==> config.mk <==
export PLATFORM = ihp-sg13g2
export DESIGN_NAME = seg_scan_scheduler_flat
export DESIGN_NICKNAME = d
export VERILOG_FILES = /design/src/rtl/seg_scan_scheduler_if.sv /design/src/rtl/seg_scan_scheduler.sv /design/src/flat_wrapper.sv
export SDC_FILE = /design/constraint.sdc
export NUM_CORES = 1
export LEC_CHECK = 0
export BUFFER_PORTS_ARGS = -buffer_cell sg13g2_buf_2
export CELL_PAD_IN_SITES_DETAIL_PLACEMENT = 0
export CELL_PAD_IN_SITES_GLOBAL_PLACEMENT = 1
export CORE_UTILIZATION = 48
export DETAILED_ROUTE_END_ITERATION = 16
export PLACE_DENSITY = 0.81
export RECOVER_POWER = 100
export SETUP_SLACK_MARGIN = 0.05
export SLEW_MARGIN = 5
export SYNTH_ARGS = -nofsm -noshare
export SYNTH_HDL_FRONTEND = slang
export SYNTH_SLANG_ARGS = --single-unit
==> constraint.sdc <==
create_clock -name clk -period 2.15 [get_ports clk]
set_clock_uncertainty 0.1 [all_clocks]
set_input_delay 0.43 -clock clk [delete_from_list [all_inputs] [get_ports clk]]
set_output_delay 0.43 -clock clk [all_outputs]
set_load 0.005 [all_outputs]
==> src/rtl/seg_scan_scheduler_if.sv <==
// ---------------------------------------------------------------------------
// seg_scan_scheduler_if
//
// Write-request bundle shared by the two requesters (A and B) of the
// seven-segment scan scheduler.
//
// Signals (per requester x in {a, b}):
//   x_valid : requester has a write pending
//   x_idx   : target digit index 0..7
//   x_data  : {enable, hex[3:0]}
//   x_ready : combinational grant from the scheduler
//
// Modports:
//   master : requester side (drives valid/idx/data, observes ready)
//   slave  : scheduler side (observes valid/idx/data, drives ready)
// ---------------------------------------------------------------------------
interface seg_scan_scheduler_if;
  logic       a_valid;
  logic [2:0] a_idx;
  logic [4:0] a_data;
  logic       a_ready;

  logic       b_valid;
  logic [2:0] b_idx;
  logic [4:0] b_data;
  logic       b_ready;

  modport master (
    output a_valid, a_idx, a_data,
    output b_valid, b_idx, b_data,
    input  a_ready, b_ready
  );

  modport slave (
    input  a_valid, a_idx, a_data,
    input  b_valid, b_idx, b_data,
    output a_ready, b_ready
  );
endinterface

==> src/rtl/seg_scan_scheduler.sv <==
// ---------------------------------------------------------------------------
// seg_scan_scheduler
//
// Time-multiplexing controller for an 8-digit common-anode seven-segment
// display. Holds a per-digit buffer of {enable, hex} entries, scans one digit
// per SCAN_DIV cycles and blanks the first GUARD cycles of every slot to
// avoid ghosting. Two requesters share buffer write access through a
// round-robin arbiter with a valid/ready handshake.
//
// Parameters:
//   SCAN_DIV : cycles each digit is selected (4..65536)
//   GUARD    : blank cycles at the start of each slot (1..SCAN_DIV-1)
//
// Ports:
//   clk        : clock, rising edge
//   rst        : asynchronous reset, active-high
//   bus        : write-request interface (slave modport)
//   an         : digit selects, active-low, registered
//   gout       : segments {a,b,c,d,e,f,g}, active-low, registered
//   frame_tick : one-cycle pulse on the digit 7 -> digit 0 wrap, registered
// ---------------------------------------------------------------------------
module seg_scan_scheduler #(
  parameter int SCAN_DIV = 1024,
  parameter int GUARD    = 16
) (
  input  logic                  clk,
  input  logic                  rst,
  seg_scan_scheduler_if.slave   bus,
  output logic [7:0]            an,
  output logic [6:0]            gout,
  output logic                  frame_tick
);

  localparam int CW = (SCAN_DIV > 1) ? $clog2(SCAN_DIV) : 1;
  localparam logic [CW-1:0] CNT_MAX = CW'(SCAN_DIV - 1);
  localparam logic [CW-1:0] GUARD_V = CW'(GUARD);

  typedef enum logic {
    PRIO_A = 1'b0,
    PRIO_B = 1'b1
  } prio_t;

  prio_t         prio_q, prio_next;
  logic [CW-1:0] cnt_q, cnt_next;
  logic [2:0]    ptr_q, ptr_next;
  logic [4:0]    digit_q [8];

  logic          a_grant, b_grant;
  logic          wr_en;
  logic [2:0]    wr_idx;
  logic [4:0]    wr_data;
  logic [4:0]    disp_entry;
  logic          blank;
  logic          tick_next;
  logic [7:0]    an_next;
  logic [6:0]    gout_next;

  // Active-low hex font for segments {a,b,c,d,e,f,g}.
  function automatic logic [6:0] font(input logic [3:0] v);
    logic [6:0] s;
    case (v)
      4'h0:    s = 7'b0000001;
      4'h1:    s = 7'b1001111;
      4'h2:    s = 7'b0010010;
      4'h3:    s = 7'b0000110;
      4'h4:    s = 7'b1001100;
      4'h5:    s = 7'b0100100;
      4'h6:    s = 7'b0100000;
      4'h7:    s = 7'b0001111;
      4'h8:    s = 7'b0000000;
      4'h9:    s = 7'b0001100;
      4'hA:    s = 7'b0001000;
      4'hB:    s = 7'b1100000;
      4'hC:    s = 7'b1110010;
      4'hD:    s = 7'b1000010;
      4'hE:    s = 7'b0110000;
      default: s = 7'b0111000;
    endcase
    return s;
  endfunction

  // Round-robin grant: when both requesters are valid the one named by prio
  // wins; a lone requester is granted regardless of prio.
  assign a_grant = bus.a_valid & (~bus.b_valid | (prio_q == PRIO_A));
  assign b_grant = bus.b_valid & (~bus.a_valid | (prio_q == PRIO_B));
  assign bus.a_ready = a_grant;
  assign bus.b_ready = b_grant;

  // Priority next-state and the single buffer write port selected by grant.
  always_comb begin
    prio_next = prio_q;
    wr_en     = 1'b0;
    wr_idx    = bus.a_idx;
    wr_data   = bus.a_data;
    if (a_grant) begin
      prio_next = PRIO_B;
      wr_en     = 1'b1;
    end else if (b_grant) begin
      prio_next = PRIO_A;
      wr_en     = 1'b1;
      wr_idx    = bus.b_idx;
      wr_data   = bus.b_data;
    end
  end

  // Prescaler and scan pointer; the 3-bit pointer wraps naturally 7 -> 0.
  always_comb begin
    cnt_next  = cnt_q + CW'(1);
    ptr_next  = ptr_q;
    tick_next = 1'b0;
    if (cnt_q == CNT_MAX) begin
      cnt_next  = '0;
      ptr_next  = ptr_q + 3'd1;
      tick_next = (ptr_q == 3'd7);
    end
  end

  // Display decode works on post-edge state, so a write to the digit being
  // shown bypasses the buffer and appears on the same edge it is stored.
  always_comb begin
    disp_entry = digit_q[ptr_next];
    if (wr_en && (wr_idx == ptr_next)) begin
      disp_entry = wr_data;
    end
    blank     = (cnt_next < GUARD_V) || !disp_entry[4];
    an_next   = 8'hFF;
    gout_next = 7'h7F;
    if (!blank) begin
      an_next   = ~(8'b1 << ptr_next);
      gout_next = font(disp_entry[3:0]);
    end
  end

  // State and output registers, all cleared asynchronously.
  always_ff @(posedge clk or posedge rst) begin
    if (rst) begin
      cnt_q      <= '0;
      ptr_q      <= '0;
      prio_q     <= PRIO_A;
      an         <= 8'hFF;
      gout       <= 7'h7F;
      frame_tick <= 1'b0;
      for (int i = 0; i < 8; i++) begin
        digit_q[i] <= '0;
      end
    end else begin
      cnt_q      <= cnt_next;
      ptr_q      <= ptr_next;
      prio_q     <= prio_next;
      an         <= an_next;
      gout       <= gout_next;
      frame_tick <= tick_next;
      if (wr_en) begin
        digit_q[wr_idx] <= wr_data;
      end
    end
  end

endmodule
==> src/flat_wrapper.sv <==
// flat-port wrapper written by rule: the top's interface ports become plain ports
module seg_scan_scheduler_flat 
#(
  parameter int SCAN_DIV = 1024,
  parameter int GUARD    = 16
)
  (clk, rst, an, gout, frame_tick, bus_a_valid, bus_a_idx, bus_a_data, bus_b_valid, bus_b_idx, bus_b_data, bus_a_ready, bus_b_ready);
  seg_scan_scheduler_if bus_i ();
  input  logic clk;
  input  logic rst;
  output logic [7:0] an;
  output logic [6:0] gout;
  output logic frame_tick;
  input wire logic [$bits(bus_i.a_valid)-1:0] bus_a_valid;
  input wire logic [$bits(bus_i.a_idx)-1:0] bus_a_idx;
  input wire logic [$bits(bus_i.a_data)-1:0] bus_a_data;
  input wire logic [$bits(bus_i.b_valid)-1:0] bus_b_valid;
  input wire logic [$bits(bus_i.b_idx)-1:0] bus_b_idx;
  input wire logic [$bits(bus_i.b_data)-1:0] bus_b_data;
  output wire logic [$bits(bus_i.a_ready)-1:0] bus_a_ready;
  output wire logic [$bits(bus_i.b_ready)-1:0] bus_b_ready;
  assign bus_i.a_valid = bus_a_valid;
  assign bus_i.a_idx = bus_a_idx;
  assign bus_i.a_data = bus_a_data;
  assign bus_i.b_valid = bus_b_valid;
  assign bus_i.b_idx = bus_b_idx;
  assign bus_i.b_data = bus_b_data;
  assign bus_a_ready = bus_i.a_ready;
  assign bus_b_ready = bus_i.b_ready;
  seg_scan_scheduler #(.SCAN_DIV(SCAN_DIV), .GUARD(GUARD)) u_core (.clk(clk), .rst(rst), .bus(bus_i), .an(an), .gout(gout), .frame_tick(frame_tick));
endmodule
==> impl_metrics.json, run 1 <==
{
  "critPathArrivalTime_ns": 2.12,
  "layout_commonest_cell": "buf_1",
  "instances_no_fill": 612,
  "hold_viol": 0,
  "nets": 624,
  "hold_class": "flop to flop",
  "drv_fanout": 1,
  "gp_congestion": 0.501,
  "path_max_fanout": 5,
  "grt_overflow": 0,
  "grt_usage_pct": 8.55,
  "place_ws_ns": -0.0676,
  "initial_core_util_pct": 50.3,
  "drv_cap": 0,
  "synth.top_cell.area_share_pct": 45.0,
  "setup_viol_count_final": 0,
  "p_leak_uw": 0.424,
  "tapCellCount": 0,
  "placementRows": 32,
  "design.portCount": 38,
  "yosysSeqAreaShare_pct": 45.0,
  "htree_levels": 4,
  "synth_area_leaders": "dfrbpq_1 45%, mux2_1 10%, nand2_1 3.9%",
  "diodes": 0,
  "critical_path_class": "flop to flop",
  "worstMarginPinSlew_ns": 0.297,
  "die_y_um": 161,
  "cts_sinks": 70,
  "dieArea_sq_mm": 0.0259,
  "failed_checks": "max-fanout violations",
  "final.hold.worst_slack_ns": 0.183,
  "final_cell_mix": "97 x buf_1, 62 x dfrbpq_1, 53 x buf_2",
  "fmax_mhz": 498,
  "vias": 3902,
  "postLayoutSetupSlackWorst_ns": 0.142,
  "slew_headroom_pct": 88.1,
  "dp.cells": 553,
  "crit_path_end_kind": "flop",
  "wl_um": 16200,
  "cts_buffers": 17,
  "grt_max_degree": 17,
  "startpoint_type": "flop",
  "cts_max_path_buffers": 2,
  "yosys_warnings": 1,
  "grt_pass1_vias": 3850,
  "syn_avg_cell_area_sq_um": 16.4,
  "grt_pass1_wl_um": 25300,
  "antenna_found_initial": 0,
  "cts-root-buf": "buf_4",
  "drc_errors": 0,
  "ir_drop_uv": 5840,
  "layout-drive-gt1-share_pct": 18.5,
  "dr.pass1.iters": 4,
  "p_per_area_mw_per_mm2": 447,
  "cts_hold_buffers": 0,
  "cts_tree": "built",
  "first_iter_violations": 279,
  "status": "finished with violations",
  "core-area_sq_mm": 0.0152,
  "hpwl_um": 12200,
  "min_period_over_period_pct": 93.4,
  "synth_cell_type_count": 35,
  "avgViaCountPerCell": 6.38,
  "period_minus_slack_ns": 2.01,
  "port_buffers": 37,
  "die_x_um": 161,
  "synth_seq_cells": 70,
  "slew_violations": 0,
  "fin_total_pwr_uw": 4080,
  "netlist_area_sq_mm": 0.00762,
  "syn_inst": 464,
  "rsz0062_at_grt": "yes",
  "postRouteAntennaNets": 0,
  "area_growth_pct": 19.9,
  "wl_per_cell_um": 26.4,
  "syn-num-nets": 484,
  "cp_data_required_time_ns": 2.26,
  "synth_top_cell_by_area": "dfrbpq_1",
  "clkLatencyLatePin_ns": 0.33,
  "synthFlopType": "dfrbpq_1",
  "clk_pin_slew_ns": 0.03
}
## kinds of logic after synthesis
| kind of cell | Yosys count | share of synthesized area (%) |
|---|---|---|
| AND/OR/NAND/NOR | 188 | 23.1 |
| AO/OA/AOI/OAI | 82 | 11.6 |
| flip-flops | 70 | 45.0 |
| buffers and inverters | 68 | 7.48 |
| multiplexers | 44 | 10.5 |
| XOR/XNOR | 12 | 2.29 |
## path summary, 6_finish.rpt
| path | to | cells past startpoint | start | slack [ns] |
|---|---|---|---|---|
| max | u_core.gout[3]$_DFF_PP1_ | 12 | u_core.cnt_q[0]$_DFF_PP0_ | 0.14 |
| min | u_core.cnt_q[3]$_DFF_PP0_ | 1 | u_core.cnt_q[3]$_DFF_PP0_ | 0.18 |
| max reg2reg | u_core.gout[3]$_DFF_PP1_ | 12 | u_core.cnt_q[0]$_DFF_PP0_ | 0.14 |
| min reg2reg | u_core.cnt_q[3]$_DFF_PP0_ | 1 | u_core.cnt_q[3]$_DFF_PP0_ | 0.18 |
| max in group asynchronous | u_core.cnt_q[8]$_DFF_PP0_ | 4 | rst | 1.05 |
| min in group asynchronous | u_core.digit_q[34]$_DFFE_PP0P_ | 2 | rst | 0.32 |
## critical path, cell delays in order, from the launching register on
cell,delay (ns)
dfrbpq_2,0.19
and4_2,0.22
buf_8,0.09
nand4_1,0.20
a22oi_1,0.14
nor4_1,0.06
nor3_1,0.15
buf_2,0.12
nand3b_1,0.15
buf_1,0.11
a221oi_1,0.19
o21ai_1,0.09
a21oi_1,0.07
## repair_timing
item / CTS / global route
gates resized for setup: 3 / 37
setup buffers: 1 / 32
setup endpoints to repair: 5 / 13
pin swaps: 1 / 31
## metal layers
layer   track usage [%]  wire (um)  part of all wire [%]  vias up
Metal2             20.5       8120                    50     1807
Metal1                -          -                     -     1982
Metal3             14.3       7420                    46      113
Metal5                0          0                     0        -
Metal4            0.157        638                   3.9        0
## per-stage QoR
stage	util, %	TNS [ns]	cell area, sq um
CTS	57.7	0	8750
floorplan	-	0	7620
global placement	54.7	0	8280
finish	60.3	0	9130
global route	60.3	-0.0124	9130
detailed placement	54.7	-0.213	8280
## sequential cells by signal (all words and copies together), names as in the netlist
name	flops
u_core.cnt_q	10
u_core.ptr_q	3
u_core.an	8
u_core.frame_tick	1
u_core.prio_q	1
u_core.gout	7
u_core.digit_q	40
## cell usage after synthesis (5+ instances only)
cell / count
a21o_1: 12
a21oi_1: 22
a221oi_1: 13
a22oi_1: 13
and2_1: 16
and3_1: 8
and4_1: 7
buf_1: 22
buf_2: 13
dfrbpq_1: 70
inv_1: 27
mux2_1: 42
nand2_1: 41
nand3_1: 22
nand3b_1: 8
nand4_1: 11
nor2_1: 25
nor2b_1: 12
nor3_1: 10
nor4_1: 10
o21ai_1: 22
or2_1: 5
xnor2_1: 10
## cell type report
cell class | count | area, sq um
Multi-Input combinational cell | 326 | 3670
Inverter | 27 | 149
Timing Repair Buffer | 162 | 1420
Sequential cell | 70 | 3440
Fill cell | 840 | 6020
Clock buffer | 17 | 392
Clock inverter | 10 | 54.4
## power breakdown
group          switching (uW)  total [uW]  internal [uW]
logic                     344         761            417
clock network             369         943            574
registers                 152        2380           2230
total                     864        4080           3220
(Power assumes the default switching activity.)
==> run 2, diff against run 1 <==
==> constraint.sdc (replaced) <==
create_clock -name clk -period 2.15 [get_ports clk]
set_clock_uncertainty 0.1 [all_clocks]
set_input_delay 0.1075 -clock clk [delete_from_list [all_inputs] [get_ports clk]]
set_output_delay 0.1075 -clock clk [all_outputs]
set_load 0.005 [all_outputs]
==> run 2 against run 1 <==
  * The flow still finishes with violations (max-fanout violations)
  * Largest cell class unchanged
  * Critical endpoint is now u_core.gout[5]$_DFF_PP1_
  * Die area is the same
  * Count of clock-buffer cells in the layout stayed put
  * Sequential share of layout area grew 1.5 points
  * Non-clock buffer count shrank 31
  * Final cell count shrank 5.1%
  * Design area decreased by 3.9%
==> impl_metrics.json, run 2 (same netlist as run 1, synthesis figures left out) <==
{
  "status": "finished with violations",
  "failed_checks": "max-fanout violations",
  "hold_start": "bus_b_valid",
  "fin_total_pwr_uw": 4010,
  "crit_path_end_kind": "flop",
  "dp.cells": 523,
  "nets": 593,
  "tapCellCount": 0,
  "core-area_sq_mm": 0.0152,
  "grt_overflow": 0,
  "rsz0062_at_grt": "yes",
  "die_x_um": 161,
  "hold_viol": 0,
  "slew_violations": 0,
  "largest_reg_flops": 40,
  "antenna_found_initial": 0,
  "setup_viol_count_final": 0,
  "grt_pass1_wl_um": 24200,
  "clk_pin_slew_ns": 0.04,
  "drv_fanout": 1,
  "initial_core_util_pct": 50.3,
  "max_stage_delay_ns": 0.22,
  "dieArea_sq_mm": 0.0259,
  "wl_per_cell_um": 27.0,
  "critical_path_class": "flop to flop",
  "wl_metal4_um": 959,
  "drc_errors": 0,
  "die_y_um": 161,
  "first_iter_violations": 268,
  "htree_levels": 4,
  "worstMarginPinSlew_ns": 0.395,
  "setup.worst_path.start": "u_core.cnt_q[2]$_DFF_PP0_",
  "wl_um": 15700,
  "metal2_length_um": 7540,
  "clkLatencyLatePin_ns": 0.34,
  "cp_data_required_time_ns": 2.24,
  "p_leak_uw": 0.444,
  "cts_max_path_buffers": 2,
  "grt_pass1_vias": 3795,
  "drv_cap": 0,
  "fill_cells": 838,
  "startpoint_type": "flop",
  "critPathArrivalTime_ns": 2.21,
  "cts_buffers": 17,
  "cts_tree": "built",
  "cp_top_family": "compound AO/OA/AOI/OAI gates",
  "cts_sinks": 70,
  "postRouteAntennaNets": 0,
  "final.hold.worst_slack_ns": 0.0276,
  "path_max_fanout": 4,
  "layout-drive-gt1-share_pct": 14.1,
  "slowest_stage": "a221oi_1",
  "diodes": 0,
  "ir_drop_uv": 4710,
  "post-route-util_pct": 57.9,
  "gp_congestion": 0.486,
  "period_minus_slack_ns": 2.13,
  "largest_registers": "u_core.digit_q x40, u_core.cnt_q x10, u_core.an x8",
  "metal3_length_um": 7170,
  "slew_headroom_pct": 84.3,
  "grt_max_degree": 17,
  "layout_commonest_cell": "buf_1",
  "grt_usage_pct": 8.22,
  "min_period_over_period_pct": 98.8,
  "hpwl_um": 11800,
  "path_cells": "and4_1 > nand4_1 > buf_2 > buf_8 > a21o_1 > a221oi_1 > a22oi_1 > buf_4 > nor2b_2 > a21o_1 > or3_1 > a221oi_1",
  "final_cell_mix": "87 x buf_1, 65 x dfrbpq_1, 42 x mux2_1",
  "cts-root-buf": "buf_4",
  "port_buffers": 37,
  "p_per_area_mw_per_mm2": 456,
  "avgViaCountPerCell": 6.59,
  "vias": 3830,
  "dr.pass1.iters": 4,
  "hold_class": "primary input to flop",
  "area_growth_pct": 15.2,
  "critPathBufInv": 3,
  "design.portCount": 38,
  "fmax_mhz": 471,
  "placementRows": 32,
  "r2r-start": "u_core.cnt_q[2]$_DFF_PP0_",
  "instances_no_fill": 581,
  "regMostFlops": "u_core.digit_q"
}
run 2: layout make-up:
class / count / area, sq um / share of cell area, %
inverter: 27 / 149 / 1.70
timing repair buffer: 131 / 1070 / 12.2
clock inverter: 10 / 54.4 / 0.620
multi-input combinational: 326 / 3670 / 41.8
clock buffer: 17 / 392 / 4.47
sequential: 70 / 3440 / 39.2
run 2: per-layer routing:
layer   vias to the layer above  share of wire, %  GRT usage (%)
Metal3                      145                46           13.3
Metal5                        -            0.0064              0
Metal2                     1770                48           19.7
Metal4                        2               6.1          0.699
Metal1                     1913                 -              -
run 2: metrics by stage:
stage | TNS [ns] | instance area (sq um) | worst slack, ns
final | 0 | 8780 | 0.0249
after global routing | -0.213 | 8780 | -0.0586
after CTS | 0 | 8580 | 0.0549
after detailed placement | -0.237 | 8010 | -0.123
after global placement | -0.0832 | 8010 | -0.0487
after floorplan | 0 | 7620 | 0.197
run 2: timing repair:
item                                    4_1_cts  5_1_grt
hold endpoints to repair                      1        0
gates resized for setup                       6       23
hold buffers                                  1        0
pin swaps                                     7       20
cloned                                        0        0
endpoints found under the setup margin        7       10
setup buffers                                12       18
run 2: path summary, 6_finish.rpt:
check / endpoint / slack, ns / cells after the start
setup / recovery: u_core.gout[5]$_DFF_PP1_ / 0.02 / 12
hold / removal: u_core.prio_q$_DFFE_PP0P_ / 0.03 / 4
setup reg to reg: u_core.gout[5]$_DFF_PP1_ / 0.02 / 12
hold reg to reg: u_core.digit_q[11]$_DFFE_PP0P_ / 0.19 / 2
max in group asynchronous: u_core.cnt_q[9]$_DFF_PP0_ / 1.36 / 4
min in group asynchronous: u_core.digit_q[15]$_DFFE_PP0P_ / 0.05 / 2
run 2: power by group:
group          switching (uW)  total (uW)  internal [uW]
combinational             323         689            366
clock                     371         946            574
sequential                145        2370           2220
total                     840        4010           3170
run 2: tightest hold or removal path: stages:
cell,delay (ns)
buf_2,0.09
nand2_1,0.10
o21ai_1,0.06
inv_1,0.03
==> run 3, diff against run 2 <==
Settings changed: CTS_CLUSTER_SIZE set to 6, PLACE_DENSITY 0.81 to not set, PLACE_DENSITY_LB_ADDON set to 0.1.
==> run 3 against run 2 <==
  * Sequential power is essentially flat
  * Register-to-register slack better by 0.11 ns
  * First-iteration DRC count grew 6.7%
  * Core utilization increased by 1.1 points
  * The run still ends with max-fanout violations unresolved
  * Final cell count rose by 3.6%
  * Non-clock buffer count increased by 21
  * Power increased by 0.65%
  * Wire length up 0.92%
  * Design area rose by 2.0%
  * Sequential share of layout area fell by 0.80 points
==> impl_metrics.json, run 3 (same netlist as run 1, synthesis figures left out) <==
{
  "wl_per_cell_um": 26.3,
  "critPathBufInv": 2,
  "fmax_mhz": 496,
  "cts_buffers": 17,
  "r2r-start": "u_core.cnt_q[0]$_DFF_PP0_",
  "clk_pin_slew_ns": 0.04,
  "die_x_um": 161,
  "diodes": 0,
  "hold_depth": 4,
  "grt_usage_pct": 8.39,
  "gp_congestion": 0.473,
  "tapCellCount": 0,
  "cp_data_required_time_ns": 2.25,
  "slowest_stage": "dfrbpq_1",
  "startpoint_type": "flop",
  "largest_reg_flops": 40,
  "avgViaCountPerCell": 6.29,
  "crit_path_end_kind": "flop",
  "clkLatencyLatePin_ns": 0.34,
  "seq_area_sq_mm": 0.00343,
  "critical_path_class": "flop to flop",
  "path_cells": "and4_1 > nand4_1 > buf_4 > a21o_2 > a221oi_1 > a22oi_1 > buf_2 > nor2b_1 > a21o_1 > or3_1 > a221oi_1",
  "hold_class": "primary input to flop",
  "post-route-util_pct": 59.1,
  "top_usage_layer": "Metal2",
  "regMostFlops": "u_core.digit_q",
  "grt_overflow": 0,
  "worstMarginPinSlew_ns": 0.388,
  "layout_commonest_cell": "buf_1",
  "layout-drive-gt1-share_pct": 12.6,
  "grt_max_degree": 17,
  "crit-reg2reg-capture": "u_core.gout[5]$_DFF_PP1_",
  "fill_cells": 816,
  "slew_headroom_pct": 84.5,
  "reg2reg_depth": 11,
  "grt_pass1_wl_um": 24700,
  "vias": 3788,
  "final_cell_mix": "112 x buf_1, 67 x dfrbpq_1, 42 x mux2_1",
  "dieArea_sq_mm": 0.0259,
  "dr.pass1.iters": 4,
  "cp_top_family": "compound AO/OA/AOI/OAI gates",
  "design.portCount": 38,
  "setup_viol_count_final": 0,
  "reg2reg_slack_ns": 0.14,
  "postRouteAntennaNets": 0,
  "largest_registers": "u_core.digit_q x40, u_core.cnt_q x10, u_core.an x8",
  "cts_sinks": 70,
  "globalRoutemetal2Util_pct": 20.3,
  "nets": 614,
  "hold_end": "u_core.prio_q$_DFFE_PP0P_",
  "die_y_um": 161,
  "crit_path_frequent_cell": "a221oi_1",
  "hold_viol": 0,
  "dp.cells": 532,
  "grt_pass1_vias": 3773,
  "max_stage_delay_ns": 0.20,
  "place_ws_ns": 0.0189,
  "placementRows": 32,
  "first_iter_violations": 286,
  "slew_violations": 0,
  "final.hold.worst_slack_ns": 0.0271,
  "min_period_over_period_pct": 93.7,
  "rsz0062_at_grt": "yes",
  "critPathArrivalTime_ns": 2.11,
  "drv_cap": 0,
  "hold_start": "bus_b_valid",
  "period_minus_slack_ns": 2.01,
  "drc_errors": 0,
  "core-area_sq_mm": 0.0152,
  "postLayoutSetupSlackWorst_ns": 0.135,
  "status": "finished with violations",
  "path_max_fanout": 7,
  "antenna_found_initial": 0,
  "fin_tns_setup_ns": 0,
  "use_metal4_pct": 0,
  "use_metal3_pct": 14.0,
  "area_growth_pct": 17.5,
  "cts-root-buf": "buf_4",
  "p_leak_uw": 0.438,
  "instances_no_fill": 602,
  "ir_drop_uv": 7030,
  "htree_levels": 4,
  "p_per_area_mw_per_mm2": 450,
  "port_buffers": 37,
  "multi_input_area_sq_mm": 0.00367,
  "failed_checks": "max-fanout violations",
  "cts_tree": "built",
  "initial_core_util_pct": 50.3,
  "hpwl_um": 12100,
  "cts_max_path_buffers": 2,
  "wl_um": 15800,
  "drv_fanout": 1
}
## run 3: changes by cell type in the layout (fill, tap and decap cells not counted), sizes merged
cell | before | now
buf | 147 | 167
dlygate4sd3 | 1 | 2
## run 3: stage by stage
step	cell area, sq um	power, uW
floorplan	7620	2840
global placement	8070	3040
detailed placement	8070	3050
CTS	8600	4010
global route	8950	4230
finish	8950	4030
## run 3: tightest hold or removal path: stages
cell and delay, ns:
buf_2 0.09, nand2_1 0.10, o21ai_1 0.07, inv_1 0.03
## run 3: report_power, final
part | switching (uW) | internal, uW
registers | 145 | 2220
clock network | 378 | 574
logic | 328 | 382
## run 3: layout make-up
class	instances	area share (%)
clock buffer	17	4.38
clock inverter	10	0.608
inverter	27	1.66
multi-input combinational	326	41.0
sequential	70	38.4
timing repair buffer	152	14.0
## run 3: how the worst max path moves through the flow
| stage | startpoint | end | slack, ns | cells after the start |
|---|---|---|---|---|
| after floorplan | u_core.cnt_q[0]$_DFF_PP0_ | u_core.gout[5]$_DFF_PP1_ | 0.20 | 14 |
| after global placement | u_core.cnt_q[2]$_DFF_PP0_ | u_core.gout[1]$_DFF_PP1_ | 0.07 | 10 |
| after detailed placement | u_core.cnt_q[5]$_DFF_PP0_ | u_core.gout[5]$_DFF_PP1_ | 0.02 | 11 |
| after CTS | u_core.cnt_q[5]$_DFF_PP0_ | u_core.gout[5]$_DFF_PP1_ | 0.05 | 10 |
| after global routing | u_core.cnt_q[7]$_DFF_PP0_ | u_core.gout[5]$_DFF_PP1_ | -0.003 | 12 |
| final | u_core.cnt_q[0]$_DFF_PP0_ | u_core.gout[5]$_DFF_PP1_ | 0.14 | 11 |
## run 3: per-layer routing
layer,part of all wire (%),routed length (um)
Metal3,47,7410
Metal5,0.12,19
Metal4,3.5,551
Metal2,50,7840
## run 3: what timing repair did
| action | CTS | global route |
|---|---|---|
| setup buffers | 5 | 36 |
| resized for setup | 2 | 32 |
| endpoints found under the setup margin | 5 | 10 |
| hold endpoints to repair | 4 | 0 |
| pin swaps | 5 | 27 |
| hold buffers | 2 | 0 |
